$ cat config.mk
export PLATFORM = asap7
export DESIGN_NAME = instr_rom_arbiter
export DESIGN_NICKNAME = d
export VERILOG_FILES = /design/src/rtl/instr_rom_arbiter.sv
export SDC_FILE = /design/constraint.sdc
export NUM_CORES = 1
export LEC_CHECK = 0
export ABC_AREA = 1
export BUFFER_PORTS_ARGS = -buffer_cell BUFx2_ASAP7_75t_R
export CORE_MARGIN = 2
export CORE_UTILIZATION = 57
export CORNER = WC
export DETAILED_ROUTE_END_ITERATION = 8
export PLACE_DENSITY = 0.95
export REMOVE_ABC_BUFFERS = 1
export SKIP_LAST_GASP = 1
export SLEW_MARGIN = 10
export SYNTH_ARGS = -nofsm -noshare
export SYNTH_HDL_FRONTEND = slang
export SYNTH_SLANG_ARGS = --single-unit
$ cat constraint.sdc
# times in ps, capacitances in fF
create_clock -name clk -period 1060 [get_ports clk]
set_input_delay 53 -clock clk [delete_from_list [all_inputs] [get_ports clk]]
set_output_delay 53 -clock clk [all_outputs]
set_load 3 [all_outputs]
$ cat src/rtl/instr_rom_arbiter.sv
// Arbitrates the shared instruction ROM between CPU fetch and the debug read port.
// The CPU has priority; a starvation counter bounds how long debug can be held off.
module instr_rom_arbiter #(
    parameter int ADDR_W     = 10,
    parameter int DATA_W     = 32,
    parameter int STARVE_MAX = 4
) (
    input  logic              clk,
    input  logic              rst,
    input  logic              cpu_req,
    input  logic [ADDR_W-1:0] cpu_addr,
    output logic              cpu_stall,
    output logic              cpu_valid,
    output logic [DATA_W-1:0] cpu_data,
    input  logic              dbg_req,
    input  logic [ADDR_W-1:0] dbg_addr,
    output logic              dbg_ack,
    output logic [DATA_W-1:0] dbg_data,
    output logic [ADDR_W-1:0] rom_addr,
    input  logic [DATA_W-1:0] rom_data
);

    typedef enum logic {
        D_IDLE = 1'b0,
        D_ACK  = 1'b1
    } dbg_state_t;

    localparam logic [3:0] STARVE_LIM = 4'(STARVE_MAX);

    dbg_state_t state, state_next;
    logic [3:0] starve_cnt, starve_next;
    logic       dbg_pending;
    logic       grant_dbg;
    logic       grant_cpu;

    // Arbitration, ROM address mux, debug handshake and starvation tracking.
    always_comb begin
        state_next  = state;
        starve_next = starve_cnt;
        dbg_pending = dbg_req && (state == D_IDLE);
        grant_dbg   = dbg_pending && (!cpu_req || (starve_cnt == STARVE_LIM));
        grant_cpu   = cpu_req && !grant_dbg;
        cpu_stall   = cpu_req && grant_dbg;
        rom_addr    = grant_dbg ? dbg_addr : cpu_addr;

        case (state)
            D_IDLE: if (grant_dbg) state_next = D_ACK;
            D_ACK:  if (!dbg_req)  state_next = D_IDLE;
            default: state_next = D_IDLE;
        endcase

        if (grant_dbg || !dbg_pending) begin
            starve_next = 4'd0;
        end else if (starve_cnt < STARVE_LIM) begin
            starve_next = starve_cnt + 4'd1;
        end
    end

    // The ack is the state flop itself, so it drops on the same edge a reset lands.
    assign dbg_ack = (state == D_ACK);

    always_ff @(posedge clk) begin
        if (rst) begin
            state      <= D_IDLE;
            starve_cnt <= 4'd0;
            cpu_valid  <= 1'b0;
            cpu_data   <= '0;
            dbg_data   <= '0;
        end else begin
            state      <= state_next;
            starve_cnt <= starve_next;
            cpu_valid  <= grant_cpu;
            if (grant_cpu) cpu_data <= rom_data;
            if (grant_dbg) dbg_data <= rom_data;
        end
    end

endmodule

==> key figures, run 1 <==
Run status
  – Status: finished, final reports clean

Global route
  – GRT overflow: 0
  – Vias in the first global route: 3947
  – Largest net degree at the start of global routing: 37
  – First-pass GRT wire length: 1.96 mm
  – Total Routing Usage GR: 0.0781

Timing
  – Final setup violation count: 0
  – Slew @ Worst Pin: 252 ps
  – Hold Slack: 10.7 ps
  – Max-slew headroom: 0.212
  – Max-slew violations: 0
  – RSZ-0062 raised after global routing: no
  – Clock skew after layout: 7.47 ps
  – Final setup TNS: 0 ps
  – Period Utilization, post-route: 0.633
  – Post-route minimum period: 671 ps
  – Final Hold Vio Count: 0
  – Fmax: 1.49 GHz

Power
  – PwrDens: 2020 nW/µm²
  – Maximum VDD drop: 0.000803 V
  – Leakage: 771 nW

Routing
  – Drt first pass iters: 4
  – Antenna Nets Post-Route: 0
  – Post-Route WL: 1.23 mm
  – # DRC: 0
  – WL/cell: 1.87 µm
  – Number of vias per cell: 6.16
  – Drt first-iter violations: 28
  – DR vias: 4036

Finish
  – Commonest non-fill, non-tap cell in the layout: BUFx2
  – FILL cells: 431
  – Most frequent cells in the layout: BUFx2 (179), INVx1 (80), DFFHQNx1 (70), OAI21x1 (66), NOR2x1 (52)
  – Antenna Cells: 0
  – Final net count: 637
  – Fin util: 0.726
  – Share of layout cells above drive strength 1: 0.381
  – P&R area growth vs syn: 23.6%

CTS
  – H-tree depth: 3
  – # Post-CTS Setup Buffers: 0
  – CTS clock-pin slew for the worst setup and hold paths: 46 ps
  – Total CTS buffers: 9
  – Max Root-Sink Buffers: 2
  – Clk sinks: 70
  – TritonCTS clock tree: built
  – Worst skew pair latency: 92 ps
  – CTS Root Cell: BUFx2
  – Cts repair resizes: 0
  – Cts hold-fix bufs: 32

Critical path
  – Kind of start point of the critical path: flip-flop
  – Most frequent CP cell: BUFx2
  – CP cell instances: AND2x2 > BUFx2 > AND3x1 > NOR2x1 > BUFx2
  – Crit path kind: flip-flop to output pin
  – CP endpoint kind: output pin
  – Largest stage delay on the critical path: 166 ps
  – Crit-path slowest cell: BUFx2
  – R2r setup slk: 431 ps
  – CP max FO: 31
  – Worst Path Buf+Inv: 2
  – Arr. time, crit path: 618 ps
  – Critical path's top delay family: simple AND/OR/NAND/NOR gates
  – CP required: 1007 ps

Floorplanning
  – Initial core utilization: 0.587
  – Core Footprint: 95.5 µm²
  – Chip width: 13.9 µm
  – Top Ports: 133
  – Std cell rows: 36
  – Die area: 194 µm²
  – Die Span Y: 13.9 µm

Synthesis
  – Avg Cell Area, Syn: 0.131 µm²
  – Mapped Cells: 429
  – Main flop type after synthesis: DFFHQNx1
  – Syn Std Cell Area: 56.1 µm²
  – Cell variety after synth: 20
  – Post-synthesis sequential area ratio: 0.364
  – Ys async rst share: 0
  – Post-synthesis register bit count: 70
  – Syn. warnings: 1

Placement
  – Hpwl dp: 951 µm
  – RD Place Congestion: 0.542
  – IO Port Bufs: 132

Worst hold path
  – Min-Delay Path Class: primary input to flip-flop

Flow run
  – Max-cap violations: 0
## flip-flops by register name, indices dropped and copies added, names as in the netlist
register    count
cpu_data       32
dbg_data       32
starve_cnt      4
cpu_valid       1
dbg_ack         1
## report_power, final
group           total, W  internal [W]  switching, W  leakage [nW]
sequential     0.0000660     0.0000648   0.000000947           191
clock          0.0000371     0.0000174     0.0000196          23.1
combinational  0.0000370     0.0000134     0.0000230           556
total           0.000140     0.0000957     0.0000436           771
## synth_stat cells, types with 3 or more instances
master,count,share of area
NAND2x1,3,0.0047
AND3x1,11,0.017
NOR2x1,52,0.081
AOI21x1,45,0.094
OAI21x1,66,0.14
BUFx2,15,0.019
BUFx6f,7,0.018
BUFx3,7,0.011
DFFHQNx1,70,0.36
NOR2x2,29,0.075
NAND3x1,33,0.094
BUFx4f,3,0.0062
INVx1,81,0.063
## routing by layer
layer | vias up | wire length (µm) | track usage
M1 | 1635 | - | -
M2 | 2081 | 414 | 0.146
M3 | 246 | 560 | 0.152
M4 | 74 | 176 | 0.0514
M5 | 0 | 76 | 0.0341
M6 | 0 | 0 | 0
M7 | - | 0 | 0
## cell type report
class	instances	area, µm²	share of cell area
Clock buffer	13	1.40	0.0202
Inverter	82	3.66	0.0528
Multi-Input combinational cell	245	29.0	0.418
Sequential cell	70	20.4	0.294
Tap cell	72	2.10	0.0303
Timing Repair Buffer	173	12.8	0.184
## stage by stage
step	setup slack, ps	total power, W	area, µm²	std cells
after floorplan	202	0.0000932	53.0	397
after global placement	453	0.000103	65.3	608
after detailed placement	437	0.000104	65.3	608
after CTS	383	0.000141	69.1	653
after global routing	357	0.000145	69.4	655
final	389	0.000140	69.4	655
## worst paths after layout
| check | start | end | depth (start not counted) |
|---|---|---|---|
| max reg2reg | dbg_ack | cpu_data[11] | 6 |
| min reg2reg | dbg_data[4] | dbg_data[4] | 3 |
| min | dbg_req | dbg_ack | 2 |
| max | dbg_ack | rom_addr[7] | 5 |
## cells by family after synthesis
| family | count (synthesis) | synth area share |
|---|---|---|
| DFF | 70 | 0.364 |
| AOI/OAI and AO/OA | 112 | 0.233 |
| buffers and inverters | 114 | 0.120 |
| and+or+nand+nor | 131 | 0.278 |
| xor gates and xnor gates | 2 | 0.00572 |
No activity file was read; power rests on OpenSTA's default activity.
==> run 2, diff against run 1 <==
ABC_AREA = 0   (was 1)
CORE_UTILIZATION = 52   (was 57)
PLACE_DENSITY = 0.9   (was 0.95)
clock period = 640 ps   (was 1060 ps; I/O delays follow)
==> key figures, run 2 <==
Synthesis
  – Main flop type after synthesis: DFFHQNx1
  – Syn Std Cell Area: 50.5 µm²
  – Syn. warnings: 1
  – Ys async rst share: 0
  – Top post-synthesis cells by area: DFFHQNx1 (40%), OA211x2 (15%), AO21x1 (13%), BUFx2 (8.7%), BUFx6f (8.4%)
  – Mapped Cells: 409
  – Post-synthesis sequential area ratio: 0.404
  – Synth area leader: DFFHQNx1
  – Cell variety after synth: 18
  – Top-count cell post-synth: AO21x1
  – Post-synth top cells: AO21x1 (74), INVx1 (72), DFFHQNx1 (70), OA211x2 (66), BUFx2 (60)
  – Synth top area share: 0.404
  – Avg Cell Area, Syn: 0.124 µm²
  – Post-synthesis register bit count: 70

Power
  – PwrDens: 3890 nW/µm²
  – Sw frac: 0.273
  – Leakage: 709 nW
  – Psw: 0.0000620 W
  – Sequential power share: 0.487
  – Gate power share: 0.241
  – Maximum VDD drop: 0.00141 V
  – Pwr Total: 0.000227 W
  – Clk pwr share: 0.272
  – P_int: 0.000165 W

Critical path
  – Worst flop-to-flop path startpoint: starve_cnt[3]
  – Crit path kind: flip-flop to output pin
  – CP Depth: 5
  – Most frequent CP cell: BUFx2
  – CP endpoint kind: output pin
  – CP cell instances: NAND2x1 > OR5x1 > BUFx2 > NOR2x1 > BUFx2
  – Crit-path slowest cell: OR5x1
  – Kind of start point of the critical path: flip-flop
  – Worst Path Buf+Inv: 2
  – Arr. time, crit path: 541 ps
  – Critical path's top delay family: simple AND/OR/NAND/NOR gates
  – CP startpoint: starve_cnt[3]
  – CP max FO: 19
  – R2R cell count: 4
  – Reg-to-Reg End: cpu_data[15]
  – R2r setup slk: 124 ps
  – CP required: 608 ps
  – Largest stage delay on the critical path: 150 ps
  – Critical Path End: cpu_stall

Global route
  – GRT overflow: 0
  – Vias in the first global route: 3530
  – First-pass GRT wire length: 1.79 mm
  – Total Routing Usage GR: 0.0716
  – Largest net degree at the start of global routing: 44

Placement
  – RD Place Congestion: 0.559
  – Hpwl dp: 873 µm
  – Dpl cells: 522
  – Cell Area, Placed: 53.0 µm²
  – IO Port Bufs: 132

Floorplanning
  – Initial core utilization: 0.547
  – Top Ports: 133
  – Die area: 192 µm²
  – Std cell rows: 35
  – Chip width: 13.9 µm
  – Core Footprint: 92.4 µm²
  – Die Span Y: 13.9 µm

CTS
  – CTS clock-pin slew for the worst setup and hold paths: 51 ps
  – Worst skew pair latency: 92 ps
  – H-tree depth: 3
  – Cts hold-fix bufs: 33
  – TritonCTS clock tree: built
  – Cts repair resizes: 0
  – Clk sinks: 70
  – Max Root-Sink Buffers: 2
  – CTS Root Cell: BUFx2
  – # Post-CTS Setup Buffers: 0
  – Total CTS buffers: 9

Timing
  – Post-route minimum period: 573 ps
  – Clock skew after layout: 8.74 ps
  – RSZ-0062 raised after global routing: no
  – Slew @ Worst Pin: 231 ps
  – Period Utilization, post-route: 0.895
  – Final setup TNS: 0 ps
  – Fmax: 1.75 GHz
  – Final Hold Vio Count: 0
  – Max-slew headroom: 0.277
  – Hold Slack: 10.2 ps
  – Final setup violation count: 0
  – Max-slew violations: 0

Run status
  – Status: finished, final reports clean

Routing
  – Drt first-iter violations: 87
  – DR vias: 3832
  – Drt first pass iters: 4
  – DR WL M3: 513 µm
  – DRT M2 WL: 432 µm
  – Number of vias per cell: 6.49
  – WL/cell: 2.02 µm
  – Post-Route WL: 1.19 mm
  – # DRC: 0
  – Antenna Nets Post-Route: 0
  – Wire length on M4: 186 µm

Finish
  – Most frequent cells in the layout: BUFx2 (202), AO21x1 (74), INVx1 (71), DFFHQNx1 (70), OA211x2 (66)
  – P&R area growth vs syn: 15.4%
  – Share of layout cells above drive strength 1: 0.546
  – Antenna Cells: 0
  – Final net count: 572
  – Non-filler cells, final: 590
  – Largest regs: cpu_data x32, dbg_data x32, starve_cnt x4
  – Finished Cell Area: 58.3 µm²
  – Commonest non-fill, non-tap cell in the layout: BUFx2

Flow run
  – Max-cap violations: 0

Worst hold path
  – Min-Delay Path Class: primary input to flip-flop
## run 2: cell count changes after synthesis, moves of 22 or more
cell,delta
AOI21x1,-45
OA211x2,+65
NAND3x1,-33
BUFx2,+45
AO21x1,+74
OAI21x1,-66
NOR2x2,-29
NOR2x1,-51
BUFx6f,+22
## run 2: cells by family after synthesis
logic type | after synthesis | synth area share
xor+xnor | 2 | 0.00635
compound gates | 141 | 0.285
flops | 70 | 0.404
buf+inv | 169 | 0.256
simple gates | 27 | 0.0485
## run 2: layout make-up
class | count | area, µm²
well taps | 70 | 2.04
repair buffers | 192 | 14.0
fillers | 468 | 34.0
inverters | 73 | 3.24
flip-flops and latches | 70 | 20.4
clock buffers | 13 | 1.34
multi-input cells | 170 | 17.2
clock inverters | 2 | 0.146
## run 2: per-stage QoR
step                      worst slack, ps   util
final                                67.2  0.632
after global routing                 37.9  0.632
after CTS                            63.6  0.616
after detailed placement              139  0.574
after global placement                153  0.574
after floorplan                       119      -
## run 2: worst min path at each step
stage                       startpoint           end  slack, ps  cells after the start
after floorplan                cpu_req     cpu_valid         35                      1
after global placement    rom_data[11]  cpu_data[11]         90                      2
after detailed placement  rom_data[25]  dbg_data[25]         90                      2
after CTS                 rom_data[19]  dbg_data[19]          2                      3
after global routing       rom_data[8]   cpu_data[8]        0.4                      3
final                     rom_data[28]  dbg_data[28]         10                      3
## run 2: power by group through the flow
| stage | logic [W] | clock network [W] | registers [W] |
|---|---|---|---|
| 2_1_floorplan | 0.0000321 | 0 | 0.000115 |
| 3_3_place_gp | 0.0000497 | 0 | 0.000115 |
| 3_5_place_dp | 0.0000504 | 0 | 0.000115 |
| 4_1_cts | 0.0000533 | 0.0000631 | 0.000111 |
| 5_1_grt | 0.0000575 | 0.0000659 | 0.000111 |
| 6_report | 0.0000547 | 0.0000619 | 0.000111 |
## run 2: tightest hold or removal path: stages
cell	delay, ps
BUFx2	23
BUFx2	28
OA211x2	46
## run 2: layer usage
metal | global-route usage | part of all wire | up-vias
M1 | - | - | 1502
M2 | 0.147 | 0.36 | 1950
M3 | 0.131 | 0.43 | 317
M4 | 0.0500 | 0.16 | 63
M5 | 0.0260 | 0.052 | 0
M6 | 0 | 0 | 0
M7 | 0 | 0 | -
